Note: the PDK is modified. The flow below ran on IHP SG13G2 with a modified .lib file, in which the cells' delays, pin capacitances and power were randomly rescaled. The results are therefore not those of the original IHP SG13G2. The other PDK files (.lef, .gds, wire RC) are unchanged.

File: config.mk
export PLATFORM = ihp-sg13g2
export DESIGN_NAME = npc_sequencer_flat
export DESIGN_NICKNAME = d
export VERILOG_FILES = /design/src/rtl/npc_sequencer_if.sv /design/src/rtl/npc_sequencer.sv /design/src/flat_wrapper.sv
export SDC_FILE = /design/constraint.sdc
export NUM_CORES = 1
export LEC_CHECK = 0
export ABC_AREA = 1
export BUFFER_PORTS_ARGS = -buffer_cell sg13g2_buf_2
export CAP_MARGIN = 0
export CORE_ASPECT_RATIO = 0.9
export CORE_MARGIN = 25
export CORE_UTILIZATION = 45
export DETAILED_ROUTE_END_ITERATION = 7
export GPL_TIMING_DRIVEN = 0
export HOLD_SLACK_MARGIN = 0.08
export LIB_FILES = /design/modified/sg13g2_stdcell_typ_1p20V_25C.lib
export PLACE_DENSITY = 0.79
export SLEW_MARGIN = 20
export SYNTH_ARGS = -nofsm -noshare
export SYNTH_HDL_FRONTEND = slang
export SYNTH_SLANG_ARGS = --single-unit
File: constraint.sdc
create_clock -name clk -period 3.1 [get_ports clk]
set_clock_uncertainty 0.05 [all_clocks]
set_input_delay 0.465 -clock clk [delete_from_list [all_inputs] [get_ports clk]]
set_output_delay 0.465 -clock clk [all_outputs]
set_load 0.05 [all_outputs]
File: src/rtl/npc_sequencer_if.sv
// npc_sequencer_if: request/status bundle between the hazard unit / D-stage
// compare logic (master) and the fetch PC sequencer (slave).
// Optional exception entry/return signals are present when NPC_EXC_EN is defined.
interface npc_sequencer_if;
  logic        stall;
  logic        br_take;
  logic [31:0] br_target;
  logic        j_take;
  logic [31:0] j_target;
  logic        jr_take;
  logic [31:0] jr_target;
  logic [31:0] pc;
  logic [31:0] pc_plus8;
  logic        fetch_valid;
  logic        redirect_pending;
  logic        addr_err;
`ifdef NPC_EXC_EN
  logic        exc_req;
  logic        eret_req;
  logic [31:0] epc;
  logic [31:0] exc_pc;
`endif

  modport master (
`ifdef NPC_EXC_EN
    output exc_req, eret_req, epc,
    input  exc_pc,
`endif
    output stall, br_take, br_target, j_take, j_target, jr_take, jr_target,
    input  pc, pc_plus8, fetch_valid, redirect_pending, addr_err
  );

  modport slave (
`ifdef NPC_EXC_EN
    input  exc_req, eret_req, epc,
    output exc_pc,
`endif
    input  stall, br_take, br_target, j_take, j_target, jr_take, jr_target,
    output pc, pc_plus8, fetch_valid, redirect_pending, addr_err
  );
endinterface

File: src/rtl/npc_sequencer.sv
// npc_sequencer: fetch-stage program counter for the P5 pipeline.
// Sequences PC+4 versus jr/j/branch redirects, honours hazard stalls and
// buffers a redirect that arrives while fetch is frozen (HELD state) so it is
// applied on release. Defining NPC_EXC_EN adds exception entry (exc_req) and
// return (eret_req) with the EXC_VECTOR parameter and the exc_pc output.
module npc_sequencer #(
  parameter logic [31:0] RESET_PC = 32'h0000_3000
`ifdef NPC_EXC_EN
  , parameter logic [31:0] EXC_VECTOR = 32'h0000_4180
`endif
) (
  input  logic           clk,
  input  logic           reset,
  npc_sequencer_if.slave npc
);

  typedef enum logic [1:0] {ST_BOOT, ST_RUN, ST_HELD} state_e;

  state_e      state_q, state_d;
  logic [31:0] pc_q, pc_d;
  logic [31:0] pend_tgt_q, pend_tgt_d;
  logic        addr_err_q, addr_err_d;
  logic        redir;
  logic [31:0] redir_tgt;
  logic        load_en;
  logic [31:0] load_tgt;
`ifdef NPC_EXC_EN
  logic [31:0] exc_pc_q, exc_pc_d;
`endif

  // Redirect select: jr outranks j, which outranks a taken branch.
  always_comb begin
    redir     = npc.jr_take | npc.j_take | npc.br_take;
    redir_tgt = npc.br_target;
    if (npc.jr_take)     redir_tgt = npc.jr_target;
    else if (npc.j_take) redir_tgt = npc.j_target;
  end

  // State register: every flop, synchronous reset to the boot PC.
  always_ff @(posedge clk) begin
    if (reset) begin
      state_q    <= ST_BOOT;
      pc_q       <= RESET_PC;
      pend_tgt_q <= '0;
      addr_err_q <= 1'b0;
`ifdef NPC_EXC_EN
      exc_pc_q   <= '0;
`endif
    end else begin
      state_q    <= state_d;
      pc_q       <= pc_d;
      pend_tgt_q <= pend_tgt_d;
      addr_err_q <= addr_err_d;
`ifdef NPC_EXC_EN
      exc_pc_q   <= exc_pc_d;
`endif
    end
  end

  // Next-state: PC sequencing, redirect buffering, exception override,
  // then word-alignment of whatever target gets loaded.
  always_comb begin
    state_d    = state_q;
    pc_d       = pc_q;
    pend_tgt_d = pend_tgt_q;
    load_en    = 1'b0;
    load_tgt   = redir_tgt;
    case (state_q)
      ST_BOOT: state_d = ST_RUN;
      ST_RUN: begin
        if (!npc.stall) begin
          if (redir) load_en = 1'b1;
          else       pc_d    = pc_q + 32'd4;
        end else if (redir) begin
          pend_tgt_d = redir_tgt;
          state_d    = ST_HELD;
        end
      end
      ST_HELD: begin
        if (!npc.stall) begin
          load_en    = 1'b1;
          load_tgt   = redir ? redir_tgt : pend_tgt_q;
          pend_tgt_d = '0;
          state_d    = ST_RUN;
        end else if (redir) begin
          pend_tgt_d = redir_tgt;
        end
      end
      default: state_d = ST_BOOT;
    endcase
`ifdef NPC_EXC_EN
    exc_pc_d = exc_pc_q;
    if (npc.exc_req) begin
      load_en    = 1'b0;
      pc_d       = EXC_VECTOR;
      exc_pc_d   = pc_q;
      pend_tgt_d = '0;
      state_d    = ST_RUN;
    end else if (npc.eret_req) begin
      load_en    = 1'b1;
      load_tgt   = npc.epc;
      pend_tgt_d = '0;
      state_d    = ST_RUN;
    end
`endif
    if (load_en) pc_d = {load_tgt[31:2], 2'b00};
    addr_err_d = load_en & (|load_tgt[1:0]);
  end

  // Outputs: registered PC, link value and state decodes.
  always_comb begin
    npc.pc               = pc_q;
    npc.pc_plus8         = pc_q + 32'd8;
    npc.fetch_valid      = (state_q != ST_BOOT);
    npc.redirect_pending = (state_q == ST_HELD);
    npc.addr_err         = addr_err_q;
`ifdef NPC_EXC_EN
    npc.exc_pc           = exc_pc_q;
`endif
  end

endmodule
File: src/flat_wrapper.sv
// flat-port wrapper written by rule: the top's interface ports become plain ports
module npc_sequencer_flat 
#(
  parameter logic [31:0] RESET_PC = 32'h0000_3000

)
  (clk, reset, npc_stall, npc_br_take, npc_br_target, npc_j_take, npc_j_target, npc_jr_take, npc_jr_target, npc_pc, npc_pc_plus8, npc_fetch_valid, npc_redirect_pending, npc_addr_err);
  npc_sequencer_if npc_i ();
  input  logic clk;
  input  logic reset;
  input wire logic [$bits(npc_i.stall)-1:0] npc_stall;
  input wire logic [$bits(npc_i.br_take)-1:0] npc_br_take;
  input wire logic [$bits(npc_i.br_target)-1:0] npc_br_target;
  input wire logic [$bits(npc_i.j_take)-1:0] npc_j_take;
  input wire logic [$bits(npc_i.j_target)-1:0] npc_j_target;
  input wire logic [$bits(npc_i.jr_take)-1:0] npc_jr_take;
  input wire logic [$bits(npc_i.jr_target)-1:0] npc_jr_target;
  output wire logic [$bits(npc_i.pc)-1:0] npc_pc;
  output wire logic [$bits(npc_i.pc_plus8)-1:0] npc_pc_plus8;
  output wire logic [$bits(npc_i.fetch_valid)-1:0] npc_fetch_valid;
  output wire logic [$bits(npc_i.redirect_pending)-1:0] npc_redirect_pending;
  output wire logic [$bits(npc_i.addr_err)-1:0] npc_addr_err;
  assign npc_i.stall = npc_stall;
  assign npc_i.br_take = npc_br_take;
  assign npc_i.br_target = npc_br_target;
  assign npc_i.j_take = npc_j_take;
  assign npc_i.j_target = npc_j_target;
  assign npc_i.jr_take = npc_jr_take;
  assign npc_i.jr_target = npc_jr_target;
  assign npc_pc = npc_i.pc;
  assign npc_pc_plus8 = npc_i.pc_plus8;
  assign npc_fetch_valid = npc_i.fetch_valid;
  assign npc_redirect_pending = npc_i.redirect_pending;
  assign npc_addr_err = npc_i.addr_err;
  npc_sequencer #(.RESET_PC(RESET_PC)) u_core (.clk(clk), .reset(reset), .npc(npc_i));
endmodule
File: ihp-sg13g2_excerpts/config.mk
# Excerpt of ihp-sg13g2/config.mk
# The design's config.mk overrides what is set with ?=.
export DONT_USE_CELLS += \
sg13g2_lgcp_1 \
sg13g2_sighold \
sg13g2_slgcp_1 \
sg13g2_dfrbp_2
export IO_PLACER_V ?= Metal2
export IO_PLACER_H ?= Metal3
export MIN_ROUTING_LAYER    ?= Metal2
export MAX_ROUTING_LAYER    ?= Metal5
File: ihp-sg13g2_excerpts/tech.lef
# Excerpt of ihp-sg13g2/lef/sg13g2_tech.lef
LAYER Metal1
  TYPE ROUTING ;
  DIRECTION HORIZONTAL ;
  PITCH 0.42 ;
  WIDTH 0.16 ;
END Metal1
LAYER Metal2
  TYPE ROUTING ;
  DIRECTION VERTICAL ;
  PITCH 0.48 ;
  WIDTH 0.20 ;
END Metal2
LAYER Metal3
  TYPE ROUTING ;
  DIRECTION HORIZONTAL ;
  PITCH 0.42 ;
  WIDTH 0.20 ;
END Metal3
LAYER Metal4
  TYPE ROUTING ;
  DIRECTION VERTICAL ;
  PITCH 0.48 ;
  WIDTH 0.20 ;
END Metal4
LAYER Metal5
  TYPE ROUTING ;
  DIRECTION HORIZONTAL ;
  PITCH 0.42 ;
  WIDTH 0.20 ;
END Metal5
# Excerpt of ihp-sg13g2/lef/sg13g2_stdcell.lef
SITE CoreSite
  CLASS CORE ;
  SIZE 0.48 BY 3.78 ;
END CoreSite
File: ihp-sg13g2_excerpts/setRC.tcl
# Excerpt of ihp-sg13g2/setRC.tcl
# kohm/um and pF/um, for estimates until the routed wires are extracted.
set_layer_rc -layer Metal2 -resistance 2.53519E-03 -capacitance 1.69121E-04
set_layer_rc -layer Metal3 -resistance 1.54329E-03 -capacitance 1.82832E-04
set_layer_rc -layer Metal4 -resistance 6.31424E-04 -capacitance 1.66454E-04
set_layer_rc -layer Metal5 -resistance 6.84051E-04 -capacitance 8.57431E-05
set_wire_rc -signal -resistance 2.07259E-03 -capacitance 1.73072E-04
set_wire_rc -clock -resistance 2.48603E-03 -capacitance 1.44812E-04
File: ihp-sg13g2_excerpts/modified/cells.lib
/* Modified .lib (not the original IHP SG13G2 values) */
/* An excerpt, not the whole library; the values are the modified ones that the flow read. Cells:
   for some kinds of gate, the type with the most total area after synthesis of the first run. Some
   cells of the worst setup path after layout of the first run are included. Delay tables are given
   for some arcs of that path, cut to the rows and columns near its slews and loads. The other
   tables are samples, cut to their first index points. Other cells, attributes and tables are
   omitted. */
/* /design/modified/sg13g2_stdcell_typ_1p20V_25C.lib (modified) */
library (sg13g2_stdcell_typ_1p20V_25C) {
  delay_model : table_lookup;
  capacitive_load_unit (1,pf);
  leakage_power_unit : "1pW";
  time_unit : "1ns";
  voltage_unit : "1V";
  nom_voltage : 1.2;
  power_lut_template (POWER_7x7ds1) {
    variable_1 : input_transition_time;
    variable_2 : total_output_net_capacitance;
  }
  lu_table_template (TIMING_DELAY_7x7ds1) {
    variable_1 : input_net_transition;
    variable_2 : total_output_net_capacitance;
  }
  power_lut_template (passive_POWER_7x1ds1) {
    variable_1 : input_transition_time;
  }
  cell (sg13g2_a21o_1) {
    area : 12.7008;
    cell_leakage_power : 289.682;
    pin (X) {
      direction : "output";
      function : "((A1*A2)+B1)";
      max_capacitance : 0.3;
      timing () {
        related_pin : "A1";
        timing_sense : positive_unate;
        timing_type : combinational;
        cell_rise (TIMING_DELAY_7x7ds1) {
          index_1 ("0.0186, 0.0966");
          index_2 ("0.001, 0.0234");
          values ( \
            "0.142961, 0.268084", \
            "0.206458, 0.331802" \
          );
        }
      }
    }
    pin (A1) {
      direction : "input";
      capacitance : 0.00252735;
      rise_capacitance : 0.00252028;
      fall_capacitance : 0.00253443;
    }
    pin (A2) {
      direction : "input";
      capacitance : 0.00261083;
      rise_capacitance : 0.00265179;
      fall_capacitance : 0.00256985;
    }
    pin (B1) {
      direction : "input";
      capacitance : 0.00244742;
      rise_capacitance : 0.00250724;
      fall_capacitance : 0.0023876;
    }
  }
  cell (sg13g2_and2_1) {
    area : 9.072;
    cell_leakage_power : 235.313;
    pin (X) {
      direction : "output";
      function : "(A*B)";
      max_capacitance : 0.3;
      timing () {
        related_pin : "A";
        timing_sense : positive_unate;
        timing_type : combinational;
        cell_rise (TIMING_DELAY_7x7ds1) {
          index_1 ("0.0186, 0.0966, 0.174");
          index_2 ("0.001, 0.0234");
          values ( \
            "0.110717, 0.225587", \
            "0.164474, 0.280969", \
            "0.19975, 0.317626" \
          );
        }
      }
    }
    pin (A) {
      direction : "input";
      capacitance : 0.0032799;
      rise_capacitance : 0.00328224;
      fall_capacitance : 0.00327755;
    }
    pin (B) {
      direction : "input";
      capacitance : 0.00327159;
      rise_capacitance : 0.00334045;
      fall_capacitance : 0.00320273;
    }
  }
  cell (sg13g2_buf_1) {
    area : 7.2576;
    cell_leakage_power : 190.848;
    pin (X) {
      direction : "output";
      function : "A";
      max_capacitance : 0.3;
    }
    pin (A) {
      direction : "input";
      capacitance : 0.00248973;
      rise_capacitance : 0.002522;
      fall_capacitance : 0.00245746;
    }
  }
  cell (sg13g2_buf_2) {
    area : 9.072;
    pin (X) {
      direction : "output";
      function : "A";
      max_capacitance : 0.6;
      timing () {
        related_pin : "A";
        timing_sense : positive_unate;
        timing_type : combinational;
        cell_rise (TIMING_DELAY_7x7ds1) {
          index_1 ("0.0186, 0.0966, 0.174");
          index_2 ("0.001, 0.0468");
          values ( \
            "0.056629, 0.127464", \
            "0.0944435, 0.16637", \
            "0.11891, 0.192333" \
          );
        }
      }
    }
    pin (A) {
      direction : "input";
      capacitance : 0.00288119;
      rise_capacitance : 0.0029293;
      fall_capacitance : 0.00283307;
    }
  }
  cell (sg13g2_dfrbpq_1) {
    area : 48.9888;
    cell_leakage_power : 541.147;
    pin (Q) {
      direction : "output";
      function : "IQ";
      max_capacitance : 0.3;
      timing () {
        related_pin : "CLK";
        timing_sense : non_unate;
        timing_type : rising_edge;
        cell_rise (TIMING_DELAY_7x7ds1) {
          index_1 ("0.0186, 0.0966, 0.174");
          index_2 ("0.001, 0.0234, 0.039");
          values ( \
            "0.171943, 0.243712, 0.291359", \
            "0.213271, 0.285672, 0.333447", \
            "0.241507, 0.313775, 0.361538" \
          );
        }
      }
    }
    pin (CLK) {
      direction : "input";
      capacitance : 0.00326822;
      rise_capacitance : 0.00350383;
      fall_capacitance : 0.00299334;
      internal_power () {
        rise_power (passive_POWER_7x1ds1) {
          index_1 ("0.0186, 0.0966");
          values ( \
            "0.00574434, 0.00554346" \
          );
        }
      }
    }
    pin (D) {
      direction : "input";
      capacitance : 0.00167515;
      rise_capacitance : 0.00166325;
      fall_capacitance : 0.00168707;
    }
    pin (RESET_B) {
      direction : "input";
      capacitance : 0.00600226;
      rise_capacitance : 0.00601398;
      fall_capacitance : 0.00599249;
    }
    ff (IQ,IQN) {
      clear : "RESET_B'";
      clocked_on : "CLK";
      next_state : "D";
    }
  }
  cell (sg13g2_inv_1) {
    area : 5.4432;
    cell_leakage_power : 81.2741;
    pin (Y) {
      direction : "output";
      function : "!(A)";
      max_capacitance : 0.3;
    }
    pin (A) {
      direction : "input";
      capacitance : 0.00375636;
      rise_capacitance : 0.00382415;
      fall_capacitance : 0.00368858;
    }
  }
  cell (sg13g2_inv_2) {
    area : 7.2576;
    pin (Y) {
      direction : "output";
      function : "!(A)";
      max_capacitance : 0.6;
      timing () {
        related_pin : "A";
        timing_sense : negative_unate;
        timing_type : combinational;
        cell_rise (TIMING_DELAY_7x7ds1) {
          index_1 ("0.174, 0.3294");
          index_2 ("0.001, 0.0468, 0.078");
          values ( \
            "0.0574438, 0.222546, 0.292573", \
            "0.0701593, 0.294801, 0.383023" \
          );
        }
      }
    }
    pin (A) {
      direction : "input";
      capacitance : 0.00743409;
      rise_capacitance : 0.00756708;
      fall_capacitance : 0.00730109;
    }
  }
  cell (sg13g2_mux2_1) {
    area : 18.144;
    cell_leakage_power : 344.875;
    pin (X) {
      direction : "output";
      function : "(!S*A0)+(S*A1)";
      max_capacitance : 0.3;
      timing () {
        related_pin : "A0";
        timing_sense : positive_unate;
        timing_type : combinational;
        cell_rise (TIMING_DELAY_7x7ds1) {
          index_1 ("0.0186, 0.0966");
          index_2 ("0.001, 0.0234");
          values ( \
            "0.134529, 0.254782", \
            "0.195002, 0.315822" \
          );
        }
      }
    }
    pin (A0) {
      direction : "input";
      capacitance : 0.00314202;
      rise_capacitance : 0.00319;
      fall_capacitance : 0.00309403;
    }
    pin (A1) {
      direction : "input";
      capacitance : 0.00325961;
      rise_capacitance : 0.0033074;
      fall_capacitance : 0.00321182;
    }
    pin (S) {
      direction : "input";
      capacitance : 0.00570685;
      rise_capacitance : 0.00575915;
      fall_capacitance : 0.00565455;
    }
  }
  cell (sg13g2_nand2_1) {
    area : 7.2576;
    cell_leakage_power : 96.6823;
    pin (Y) {
      direction : "output";
      function : "!(A*B)";
      max_capacitance : 0.3;
      internal_power () {
        related_pin : "B";
        rise_power (POWER_7x7ds1) {
          index_1 ("0.0186, 0.0966, 0.174");
          index_2 ("0.001, 0.0234");
          values ( \
            "0.00132352, 0.00142363", \
            "0.00122002, 0.00133127", \
            "0.00129895, 0.00128942" \
          );
        }
      }
    }
    pin (A) {
      direction : "input";
      capacitance : 0.0034054;
      rise_capacitance : 0.00345462;
      fall_capacitance : 0.00335618;
    }
    pin (B) {
      direction : "input";
      capacitance : 0.00351418;
      rise_capacitance : 0.00365332;
      fall_capacitance : 0.00337504;
    }
  }
  cell (sg13g2_nand2_2) {
    area : 10.8864;
    pin (Y) {
      direction : "output";
      function : "!(A*B)";
      max_capacitance : 0.6;
      timing () {
        related_pin : "B";
        timing_sense : negative_unate;
        timing_type : combinational;
        cell_rise (TIMING_DELAY_7x7ds1) {
          index_1 ("0.0186, 0.0966, 0.174, 0.3294");
          index_2 ("0.001, 0.0468, 0.078");
          values ( \
            "0.0324888, 0.119229, 0.176595", \
            "0.06438, 0.176225, 0.235343", \
            "0.0807832, 0.221821, 0.287245", \
            "0.102511, 0.293449, 0.375091" \
          );
        }
      }
    }
    pin (A) {
      direction : "input";
      capacitance : 0.00659811;
      rise_capacitance : 0.00670738;
      fall_capacitance : 0.00648886;
    }
    pin (B) {
      direction : "input";
      capacitance : 0.00674149;
      rise_capacitance : 0.00702373;
      fall_capacitance : 0.00645926;
    }
  }
  cell (sg13g2_nor2_1) {
    area : 7.2576;
    cell_leakage_power : 107.801;
    pin (Y) {
      direction : "output";
      function : "!(A+B)";
      max_capacitance : 0.3;
      timing () {
        related_pin : "A";
        timing_sense : negative_unate;
        timing_type : combinational;
        cell_rise (TIMING_DELAY_7x7ds1) {
          index_1 ("0.0186, 0.0966");
          index_2 ("0.001, 0.0234");
          values ( \
            "0.0721504, 0.297417", \
            "0.11285, 0.350949" \
          );
        }
      }
    }
    pin (A) {
      direction : "input";
      capacitance : 0.00370963;
      rise_capacitance : 0.00367486;
      fall_capacitance : 0.0037444;
    }
    pin (B) {
      direction : "input";
      capacitance : 0.00356125;
      rise_capacitance : 0.00365118;
      fall_capacitance : 0.00347131;
    }
  }
  cell (sg13g2_o21ai_1) {
    area : 9.072;
    cell_leakage_power : 127.906;
    pin (Y) {
      direction : "output";
      function : "!((A1+A2)*B1)";
      max_capacitance : 0.3;
      timing () {
        related_pin : "A1";
        timing_sense : negative_unate;
        timing_type : combinational;
        cell_fall (TIMING_DELAY_7x7ds1) {
          index_1 ("0.0966, 0.174, 0.3294");
          index_2 ("0.001, 0.0234");
          values ( \
            "0.0739443, 0.178321", \
            "0.0907849, 0.208361", \
            "0.112585, 0.257094" \
          );
        }
      }
      internal_power () {
        related_pin : "B1";
        rise_power (POWER_7x7ds1) {
          index_1 ("0.0186, 0.0966, 0.174");
          index_2 ("0.001, 0.0234, 0.039");
          values ( \
            "0.00153626, 0.00200214, 0.00199522", \
            "0.00139714, 0.00178803, 0.00182338", \
            "0.00153165, 0.00165681, 0.0017805" \
          );
        }
      }
    }
    pin (A1) {
      direction : "input";
      capacitance : 0.00404586;
      rise_capacitance : 0.00415702;
      fall_capacitance : 0.0039347;
    }
    pin (A2) {
      direction : "input";
      capacitance : 0.00400872;
      rise_capacitance : 0.00423305;
      fall_capacitance : 0.00378439;
    }
    pin (B1) {
      direction : "input";
      capacitance : 0.00385156;
      rise_capacitance : 0.00395954;
      fall_capacitance : 0.00374357;
    }
  }
  cell (sg13g2_or2_1) {
    area : 9.072;
    cell_leakage_power : 196.47;
    pin (X) {
      direction : "output";
      function : "(A+B)";
      max_capacitance : 0.3;
      timing () {
        related_pin : "A";
        timing_sense : positive_unate;
        timing_type : combinational;
        cell_rise (TIMING_DELAY_7x7ds1) {
          index_1 ("0.0186, 0.0966");
          index_2 ("0.001, 0.0234");
          values ( \
            "0.0715857, 0.155373", \
            "0.118784, 0.203236" \
          );
        }
      }
    }
    pin (A) {
      direction : "input";
      capacitance : 0.00264156;
      rise_capacitance : 0.00263145;
      fall_capacitance : 0.00265166;
    }
    pin (B) {
      direction : "input";
      capacitance : 0.00245792;
      rise_capacitance : 0.00251339;
      fall_capacitance : 0.00240244;
    }
  }
  cell (sg13g2_tiehi) {
    area : 7.2576;
    cell_leakage_power : 110.906;
    pin (L_HI) {
      direction : "output";
      function : "1";
    }
  }
  cell (sg13g2_xnor2_1) {
    area : 14.5152;
    cell_leakage_power : 204.505;
    pin (Y) {
      direction : "output";
      function : "!(A^B)";
      max_capacitance : 0.3;
      timing () {
        related_pin : "A";
        timing_sense : non_unate;
        timing_type : combinational;
        cell_rise (TIMING_DELAY_7x7ds1) {
          index_1 ("0.0186, 0.0966");
          index_2 ("0.001, 0.0234, 0.039");
          values ( \
            "0.0571159, 0.195736, 0.290164", \
            "0.0860347, 0.229512, 0.324323" \
          );
        }
      }
    }
    pin (A) {
      direction : "input";
      capacitance : 0.00505961;
      rise_capacitance : 0.00508948;
      fall_capacitance : 0.00502974;
    }
    pin (B) {
      direction : "input";
      capacitance : 0.00457948;
      rise_capacitance : 0.00459865;
      fall_capacitance : 0.00456031;
    }
  }
}
Results with the modified .lib:
* Cells and area after synthesis of the first run, for the excerpt's cell types
** Instances and area
- dfrbpq_1 :: count 65, area of all instances 3184.3 µm²
- o21ai_1 :: count 185, area of all instances 1678.3 µm²
- nand2_1 :: count 203, area of all instances 1473.3 µm²
- inv_1 :: count 176, area of all instances 958.0 µm²
- xnor2_1 :: count 26, area of all instances 377.4 µm²
- buf_1 :: count 49, area of all instances 355.6 µm²
- nor2_1 :: count 30, area of all instances 217.7 µm²
- a21o_1 :: count 15, area of all instances 190.5 µm²
- nand2_2 :: count 9, area of all instances 98.0 µm²
- inv_2 :: count 5, area of all instances 36.3 µm²
- mux2_1 :: count 2, area of all instances 36.3 µm²
- buf_2 :: count 2, area of all instances 18.1 µm²
- and2_1 :: count 1, area of all instances 9.1 µm²
- or2_1 :: count 1, area of all instances 9.1 µm²
- tiehi :: count 1, area of all instances 7.3 µm²
- types not in the excerpt (13) :: count 143, area of all instances 1368.1 µm²
- all cells :: count 913, area of all instances 10017.3 µm²

* Cell delays on the worst setup path of the routed design of the first run
Extracted parasitics: loads include the wires, and delays are computed at the effective capacitance, not at the whole load.
** Start of the path
- Kind :: input to register
- Input arrival :: 0.4650 ns
** Arcs
- buf_1 :: pins A -> X, edge in and out fall -> fall, input wire delay 0.0000 ns, slew at the input 0.0001 ns, output load 0.0263 pF, cell delay 0.1072 ns, output arrival 0.5722 ns
- nor2_1 :: pins A -> Y, edge in and out fall -> rise, input wire delay 0.0003 ns, slew at the input 0.0882 ns, output load 0.0076 pF, cell delay 0.1780 ns, output arrival 0.7505 ns
- nand2_2 :: pins A -> Y, edge in and out rise -> fall, input wire delay 0.0000 ns, slew at the input 0.1482 ns, output load 0.0270 pF, cell delay 0.1773 ns, output arrival 0.9278 ns
- nand2_2 :: pins B -> Y, edge in and out fall -> rise, input wire delay 0.0003 ns, slew at the input 0.1457 ns, output load 0.0610 pF, cell delay 0.2332 ns, output arrival 1.1613 ns
- nand2_2 :: pins A -> Y, edge in and out rise -> fall, input wire delay 0.0017 ns, slew at the input 0.1966 ns, output load 0.0630 pF, cell delay 0.3316 ns, output arrival 1.4945 ns
- inv_2 :: pins A -> Y, edge in and out fall -> rise, input wire delay 0.0017 ns, slew at the input 0.2823 ns, output load 0.0118 pF, cell delay 0.1151 ns, output arrival 1.6114 ns
- buf_2 :: pins A -> X, edge in and out rise -> rise, input wire delay 0.0000 ns, slew at the input 0.0967 ns, output load 0.0284 pF, cell delay 0.1374 ns, output arrival 1.7488 ns
- buf_1 :: pins A -> X, edge in and out rise -> rise, input wire delay 0.0002 ns, slew at the input 0.0694 ns, output load 0.0603 pF, cell delay 0.2420 ns, output arrival 1.9911 ns
- nand2_2 :: pins A -> Y, edge in and out rise -> fall, input wire delay 0.0006 ns, slew at the input 0.2522 ns, output load 0.0392 pF, cell delay 0.2721 ns, output arrival 2.2638 ns
- buf_2 :: pins A -> X, edge in and out fall -> fall, input wire delay 0.0010 ns, slew at the input 0.2307 ns, output load 0.0193 pF, cell delay 0.1615 ns, output arrival 2.4262 ns
- buf_1 :: pins A -> X, edge in and out fall -> fall, input wire delay 0.0001 ns, slew at the input 0.0484 ns, output load 0.0555 pF, cell delay 0.1940 ns, output arrival 2.6203 ns
- o21ai_1 :: pins A2 -> Y, edge in and out fall -> rise, input wire delay 0.0006 ns, slew at the input 0.1773 ns, output load 0.0049 pF, cell delay 0.1419 ns, output arrival 2.7629 ns
- o21ai_1 :: pins A1 -> Y, edge in and out rise -> fall, input wire delay 0.0000 ns, slew at the input 0.1068 ns, output load 0.0106 pF, cell delay 0.1215 ns, output arrival 2.8844 ns
- nand3_1 :: pins A -> Y, edge in and out fall -> rise, input wire delay 0.0002 ns, slew at the input 0.1065 ns, output load 0.0041 pF, cell delay 0.0829 ns, output arrival 2.9674 ns
- inv_1 :: pins A -> Y, edge in and out rise -> fall, input wire delay 0.0000 ns, slew at the input 0.0796 ns, output load 0.0019 pF, cell delay 0.0533 ns, output arrival 3.0208 ns
** End of the path
- Arrival :: 3.0208 ns
- Data required time :: 3.2464 ns
- Path slack :: 0.2257 ns

Results with the modified .lib:
==> results of run 1 <==
-- cells in the final DEF (no fill, tap or decap), drive strengths merged --
cell      n
buf     283
tielo     4
nand2b   39
o21ai   185
mux2      2
dfrbpq   65
nand2   212
nor3      8
xnor2    26
and2      1
xor2      3
a21oi    11
nor2     33
tiehi    65
inv     196
nor2b    16
nand4     9
nand3    49
nand3b    3
a21o     15
or2       1
-- kinds of logic (layout without fill, tap and decap cells) --
family | Yosys count | in the layout | share of synthesized area (%)
muxes | 2 | 2 | 0.362
and+or+nand+nor | 371 | 371 | 30.0
xor gates and xnor gates | 29 | 29 | 4.20
DFF | 65 | 65 | 31.8
buffers and inverters | 233 | 479 | 13.9
other | 2 | 69 | 0.145
AOI/OAI and AO/OA | 211 | 211 | 19.7
-- registers in the layout, indices dropped and copies added, names as in the netlist --
register and count:
u_core.npc.addr_err 1, u_core.pend_tgt_q 32, u_core.state_q 2, u_core.npc.pc 30
-- layer usage --
metal,vias to the layer above,track usage (%),share of wire [%]
Metal1,3443,-,-
Metal2,3027,26.2,46
Metal3,354,17.7,46
Metal4,9,0.391,7.8
Metal5,-,0,0.25
-- timing repair --
item                       in CTS  in global routing
setup buffers                   4                  2
pin swaps                       2                  2
hold buffers                    0                  0
setup endpoints to repair       3                  5
gates resized for setup         0                  2
-- final cells by class --
cell class	instances	area, um^2	share of cell area (%)
clock buffers	17	749	5.68
plain buffers	52	397	3.01
multi-input cells	613	5430	41.2
repair buffers	214	1850	14.0
flip-flops and latches	65	3180	24.1
tie cells	69	501	3.80
clock inverters	15	81.6	0.619
inverters	181	994	7.54
-- final timing paths --
kind | from | slack (ns) | to | cells after the start
worst max-delay path | npc_j_take | 0.23 | u_core.npc.pc[7] | 15
worst min-delay path | reset | 0.37 | u_core.npc.addr_err | 3
worst max register to register | u_core.state_q[1] | 0.23 | u_core.npc.pc[7] | 15
worst min register to register | u_core.pend_tgt_q[5] | 0.40 | u_core.pend_tgt_q[5] | 4
-- power by group through the flow --
stage | sequential (mW) | combinational [mW] | clock (mW)
6_report | 0.670 | 0.640 | 1.12
3_5_place_dp | 0.675 | 0.627 | 0
5_1_grt | 0.675 | 0.695 | 1.17
2_1_floorplan | 0.717 | 0.355 | 0
4_1_cts | 0.670 | 0.632 | 1.13
3_3_place_gp | 0.673 | 0.595 | 0
-- tightest hold or removal path: cells and delay by family --
kind	cells	cell delay [ns]
buffers and inverters	2	0.12
AO/OA/AOI/OAI	1	0.12
-- per-stage QoR --
step	hold slack (ns)	cells	setup TNS, ns
4_1_cts	0.360	1224	0
3_3_place_gp	0.383	1142	0
2_1_floorplan	0.367	980	0
3_5_place_dp	0.385	1188	-0.0904
5_1_grt	0.343	1226	0
6_report	0.375	1226	0
==> results.json, run 1 <==
{
  "power_leakage_nw": 1050,
  "die_h_um": 192,
  "syn_inst": 913,
  "grt_use_total_pct": 10.8,
  "p_comb_share_pct": 26.4,
  "start_util_pct": 45.8,
  "cpMaxStageDelayCell": "nand2_2",
  "num_rows": 37,
  "postRouteAntennaNets": 0,
  "synth.distinct_cells": 28,
  "die_w_um": 207,
  "yosys_warnings": 1,
  "area_growth_pct": 31.7,
  "arrival_ns": 3.02,
  "dr.first_iter.drc_count": 452,
  "drv_fanout": 1,
  "synth_top_area_share_pct": 31.8,
  "cts_buffers": 17,
  "overflow": 0,
  "power_mw": 2.43,
  "p_switching_uw": 869,
  "p_clk_share_pct": 46.0,
  "wl_metal2_mm": 14.9,
  "cts.sinks": 65,
  "yosys-top-cells-area": "dfrbpq_1, o21ai_1, nand2_1",
  "critPathBufInv": 7,
  "min_period_ns": 2.87,
  "syn_area_mm2": 0.0100,
  "placed_area_mm2": 0.0123,
  "startpoint_type": "input pin",
  "finalWirelength_mm": 32.3,
  "switching_share_pct": 35.8,
  "grt_pass1_vias": 6677,
  "end_kind": "flop",
  "cts_root_buf": "buf_8",
  "final_area_mm2": 0.0132,
  "ys_seq_area_share_pct": 31.8,
  "core_area_mm2": 0.0219,
  "cts_tree": "built",
  "cp_max_fo": 8,
  "cp_top_family": "simple AND/OR/NAND/NOR gates",
  "timing.fmax_mhz": 348,
  "seqPwrFrac_pct": 27.6,
  "tightest_slew_ns": 0.415,
  "port_buffers": 162,
  "gp_congestion": 0.587,
  "grt_pass1_wl_mm": 47.6,
  "wl_metal4_mm": 2.51,
  "path_common_cell": "nand2_2",
  "p_int_mw": 1.56,
  "rsz0062_at_grt": "no",
  "utilization_pct": 60.3,
  "taps": 0,
  "drv_cap": 0,
  "setup_ws_ns": 0.226,
  "status": "complete, but fails checks",
  "antenna_cells": 0,
  "hold_viol_final": 0,
  "yosys-top-cells-count": "nand2_1, o21ai_1, inv_1",
  "yosys.cell_count.top_type": "nand2_1",
  "dieArea_mm2": 0.0397,
  "firstDrtPassIters": 5,
  "p_per_area_mw_per_mm2": 184,
  "path_cells": "buf_1 -> nor2_1 -> nand2_2 -> nand2_2 -> nand2_2 -> inv_2 -> buf_2 -> buf_1 -> nand2_2 -> buf_2 -> buf_1 -> o21ai_1 -> o21ai_1 -> nand3_1 -> inv_1",
  "via_count": 6833,
  "finalSetupViolCount": 0,
  "hold_class": "in2reg",
  "dp_slack_ns": -0.0347,
  "cts.path.max_buffers": 2,
  "syn_avg_cell_area_um2": 11.0,
  "yosysTopAreaCell": "dfrbpq_1",
  "synth_ff_type": "dfrbpq_1",
  "failed_checks": "fanout limit",
  "dp_hpwl_mm": 26.8,
  "h-tree-depth": 4,
  "worstPathRequired_ns": 3.25,
  "slowest_delay_ns": 0.33,
  "antenna_found_initial": 0,
  "ir_worst_vdd_mv": 9.19,
  "max_slew_margin_pct": 83.4,
  "drive_gt1_share_pct": 16.6,
  "nFillCells": 1294,
  "clk_latency_ns": 0.32,
  "crit_type": "in2reg",
  "synth-seq-cells": 65,
  "timing.final.crit_share_pct": 92.7,
  "drt_drc_violations_left": 0,
  "pin_count": 169,
  "slew_violations": 0,
  "grt_max_degree": 17,
  "viasPerCell": 5.57,
  "wl_metal3_mm": 14.8,
  "wl_per_cell_um": 26.4,
  "nets": 1315,
  "clkTransAtPathRegs_ns": 0.03
}
Note: power is estimated with default switching activity, not from simulation.
==> run 2: changes to the inputs <==
- BUFFER_PORTS_ARGS: -buffer_cell sg13g2_buf_2 -> -buffer_cell sg13g2_buf_4
- GPL_ROUTABILITY_DRIVEN: unset -> 0
Results with the modified .lib:
==> results.json, run 2 (synthesis results as in run 1) <==
{
  "overflow": 0,
  "slew_violations": 0,
  "wl_per_cell_um": 26.8,
  "timing.fmax_mhz": 339,
  "utilization_pct": 64.2,
  "antenna_found_initial": 0,
  "clk_latency_ns": 0.31,
  "end_kind": "flop",
  "clkTransAtPathRegs_ns": 0.03,
  "path_cells": "buf_1 -> nor2_1 -> nand2_2 -> nand2_2 -> nand2_2 -> inv_2 -> buf_2 -> buf_1 -> nand2_2 -> buf_2 -> buf_1 -> o21ai_1 -> o21ai_1 -> nand3_1 -> inv_1",
  "cpMaxStageDelayCell": "nand2_2",
  "grt_max_degree": 17,
  "path_common_cell": "nand2_2",
  "cts_buffers": 17,
  "num_rows": 37,
  "ir_worst_vdd_mv": 9.31,
  "antenna_cells": 0,
  "tightest_slew_ns": 0.428,
  "core_area_mm2": 0.0219,
  "p_per_area_mw_per_mm2": 177,
  "via_count": 6835,
  "regMostFlops": "u_core.pend_tgt_q",
  "placedCellCount": 1188,
  "arrival_ns": 3.09,
  "setup_ws_ns": 0.151,
  "mostFrequentLayoutCell": "nand2_1",
  "slowest_delay_ns": 0.34,
  "max_slew_margin_pct": 82.9,
  "drive_gt1_share_pct": 16.5,
  "finalSetupViolCount": 0,
  "drv_cap": 0,
  "cts_tree": "built",
  "finalSetupTns_ns": 0,
  "layout_common_cells": "nand2_1, inv_1, o21ai_1",
  "cp_top_family": "simple AND/OR/NAND/NOR gates",
  "hold_buffers": 0,
  "startpoint_type": "input pin",
  "viasPerCell": 5.58,
  "worstPathRequired_ns": 3.24,
  "die_h_um": 192,
  "pin_count": 169,
  "start_util_pct": 45.8,
  "cts_root_buf": "buf_8",
  "grt_pass1_vias": 6784,
  "nets": 1313,
  "failed_checks": "fanout limit",
  "dieArea_mm2": 0.0397,
  "drv_fanout": 1,
  "status": "complete, but fails checks",
  "cts.sinks": 65,
  "area_growth_pct": 40.3,
  "grt_pass1_wl_mm": 48.8,
  "hold_class": "reg2reg",
  "cp_max_fo": 8,
  "dr.first_iter.drc_count": 390,
  "grt_use_total_pct": 11.1,
  "postRouteAntennaNets": 0,
  "min_period_ns": 2.95,
  "finalNonFillerCells": 1224,
  "cts.path.max_buffers": 2,
  "crit_type": "in2reg",
  "h-tree-depth": 4,
  "taps": 0,
  "hold_viol_final": 0,
  "firstDrtPassIters": 4,
  "power_leakage_nw": 998,
  "finalWirelength_mm": 32.7,
  "port_buffers": 162,
  "drt_drc_violations_left": 0,
  "largest_register_ffs": 32,
  "dp_slack_ns": -0.0505,
  "dp_hpwl_mm": 27.1,
  "timing.final.crit_share_pct": 95.1,
  "die_w_um": 207,
  "critPathBufInv": 7
}
==> run 2: cell types whose count changed in the layout (fill, tap and decap cells not counted) <==
cell	before	now
buf_4	0	162
nor2_2	5	4
nor2_1	28	29
buf_1	100	99
buf_2	165	2
==> run 2: worst paths after layout <==
check,to,startpoint,depth (start not counted),slack (ns)
setup / recovery,u_core.npc.pc[7],npc_j_take,15,0.15
hold / removal,u_core.pend_tgt_q[3],u_core.pend_tgt_q[3],4,0.40
setup reg to reg,u_core.npc.pc[7],u_core.state_q[1],14,0.22
hold reg to reg,u_core.pend_tgt_q[3],u_core.pend_tgt_q[3],4,0.40
==> run 2: area by class of cell <==
| cell class | instances | area [um^2] |
|---|---|---|
| buffer | 52 | 397 |
| clock inverter | 15 | 81.6 |
| sequential | 65 | 3180 |
| fill | 1223 | 7830 |
| multi-input combinational | 613 | 5430 |
| clock buffer | 17 | 749 |
| inverter | 181 | 994 |
| tie | 69 | 501 |
| timing repair buffer | 212 | 2710 |
==> run 2: power by group <==
group | internal [mW] | switching [mW]
clock network | 0.749 | 0.377
logic | 0.227 | 0.467
registers | 0.631 | 0.0415
total | 1.61 | 0.886
==> run 2: metal layers <==
layer	vias to the layer above	track usage [%]	wire (um)
Metal1	3429	-	-
Metal4	8	0.559	2470
Metal3	354	18.1	15100
Metal2	3044	26.8	15200
Metal5	-	0	37
==> run 2: through the flow <==
stage	hold slack [ns]	area, um^2	power, mW
floorplan	0.367	10500	1.07
global placement	0.383	12900	1.32
detailed placement	0.385	13200	1.36
CTS	0.390	14000	2.49
global route	0.395	14100	2.60
finish	0.400	14100	2.49
==> run 2: worst min-delay path, cell delays in order, from the launching register on <==
cell	delay, ns
dfrbpq_1	0.20
inv_1	0.05
o21ai_1	0.07
nand2_1	0.05
inv_1	0.04
==> run 2: what timing repair did <==
action | in CTS | in global routing
pin swaps | 3 | 1
gates resized for setup | 0 | 1
setup buffers | 2 | 2
setup endpoints to repair | 1 | 1
==> run 3: changes to the inputs <==
- PLACE_DENSITY: 0.79 -> 0.69
Results with the modified .lib:
==> results.json, run 3 (synthesis results as in run 1) <==
{
  "timing.final.crit_share_pct": 94.0,
  "tightest_slew_ns": 0.512,
  "setup_ws_ns": 0.187,
  "finalWirelength_mm": 33.4,
  "crit_type": "reg2out",
  "max_slew_margin_pct": 79.6,
  "cts_buffers": 17,
  "ir_worst_vdd_mv": 11.2,
  "regArea_mm2": 0.00318,
  "start_util_pct": 45.8,
  "drv_cap": 0,
  "viasPerCell": 5.41,
  "taps": 0,
  "postRouteAntennaNets": 0,
  "pin_count": 169,
  "hold_class": "in2reg",
  "slew_violations": 0,
  "min_from": "reset",
  "arrival_ns": 2.40,
  "min_path_cells": 3,
  "overflow": 0,
  "dieArea_mm2": 0.0397,
  "dp_hpwl_mm": 28.0,
  "dr.first_iter.drc_count": 441,
  "end_kind": "output port",
  "finalNonFillerCells": 1228,
  "rr_startpoint": "u_core.state_q[1]",
  "grt_use_total_pct": 11.2,
  "clkTransAtPathRegs_ns": 0.03,
  "min_period_ns": 2.91,
  "die_w_um": 207,
  "finalSetupViolCount": 0,
  "die_h_um": 192,
  "final_area_mm2": 0.0141,
  "drt_drc_violations_left": 0,
  "port_buffers": 162,
  "p_per_area_mw_per_mm2": 177,
  "mostFrequentLayoutCell": "nand2_1",
  "grt_pass1_wl_mm": 48.9,
  "cts_tree": "built",
  "grt_max_degree": 17,
  "multi_input_area_mm2": 0.00543,
  "worstPathRequired_ns": 2.58,
  "reg2regPathDepth": 12,
  "layout_common_cells": "nand2_1, inv_1, o21ai_1",
  "firstDrtPassIters": 4,
  "cts.path.max_buffers": 2,
  "placedCellCount": 1188,
  "dp_slack_ns": -0.0738,
  "antenna_found_initial": 0,
  "finalSetupTns_ns": 0,
  "power_leakage_nw": 980,
  "timing.fmax_mhz": 343,
  "rrSetupSlack_ns": 0.25,
  "core_area_mm2": 0.0219,
  "regMostFlops": "u_core.pend_tgt_q",
  "nets": 1317,
  "h-tree-depth": 4,
  "largest_register_ffs": 32,
  "status": "complete, but fails checks",
  "crit_start": "u_core.npc.pc[6]",
  "rsz0062_at_grt": "no",
  "cts_root_buf": "buf_8",
  "startpoint_type": "flop",
  "drive_gt1_share_pct": 16.7,
  "nFillCells": 1258,
  "antenna_cells": 0,
  "cts.sinks": 65,
  "hold_end": "u_core.npc.addr_err",
  "hold_viol_final": 0,
  "drv_fanout": 1,
  "cp_max_fo": 5,
  "placed_area_mm2": 0.0132,
  "via_count": 6649,
  "wl_per_cell_um": 27.2,
  "num_rows": 37,
  "area_growth_pct": 40.6,
  "failed_checks": "fanout limit",
  "r2r-end": "u_core.npc.pc[17]",
  "utilization_pct": 64.4,
  "clk_latency_ns": 0.31,
  "grt_pass1_vias": 6547
}
[run 3: cell count changes in the layout (fill, tap and decap cells not counted)]
cell | previous run | this run
buf_1 | 99 | 101
buf_2 | 2 | 4
nor2_1 | 29 | 28
nor2_2 | 4 | 5
[run 3: power breakdown]
group | total, mW | switching [mW] | internal [mW]
registers | 0.673 | 0.0414 | 0.631
clock network | 1.13 | 0.378 | 0.750
logic | 0.696 | 0.468 | 0.227
total | 2.50 | 0.888 | 1.61
[run 3: area by class of cell]
| cell class | count | share of cell area [%] |
|---|---|---|
| sequential | 65 | 22.6 |
| tie | 69 | 3.55 |
| clock inverter | 15 | 0.580 |
| multi-input combinational | 613 | 38.6 |
| clock buffer | 17 | 5.32 |
| buffer | 52 | 2.82 |
| inverter | 181 | 7.06 |
| timing repair buffer | 216 | 19.5 |
[run 3: per-stage QoR]
stage               total power, mW  hold slack (ns)
floorplan                      1.07            0.367
global placement               1.33            0.384
detailed placement             1.37            0.381
CTS                            2.50            0.360
global route                   2.60            0.355
finish                         2.50            0.368
[run 3: how the worst max path moves through the flow]
stage                              to  cells past startpoint  slack, ns
global placement     npc_pc_plus8[28]                      8       0.20
floorplan            npc_pc_plus8[28]                      7       0.20
finish               npc_pc_plus8[24]                     10       0.19
CTS                  npc_pc_plus8[28]                      9       0.03
detailed placement   u_core.npc.pc[9]                     15      -0.07
global route        u_core.npc.pc[17]                     12       0.04
[run 3: critical path: stages, from the launching register on]
cell and delay [ns]:
dfrbpq_1 0.27, nand3_1 0.23, nor2_2 0.16, buf_2 0.14, nand2_1 0.19, inv_1 0.19
nand2_1 0.17, inv_1 0.12, nand4_1 0.30, xnor2_1 0.15, buf_4 0.17
[run 3: repair_timing]
action                                  in CTS  in global routing
resized for setup                            0                  2
setup buffers                                2                  6
hold buffers                                 0                  0
endpoints found under the setup margin       5                  8
pin swaps                                    1                  3
[run 3: per-layer routing]
metal	GRT usage (%)	vias up	routed length [um]
Metal5	0	-	27
Metal4	0.246	4	1770
Metal3	18.3	258	15000
Metal2	27.2	2950	16600
Metal1	-	3437	-
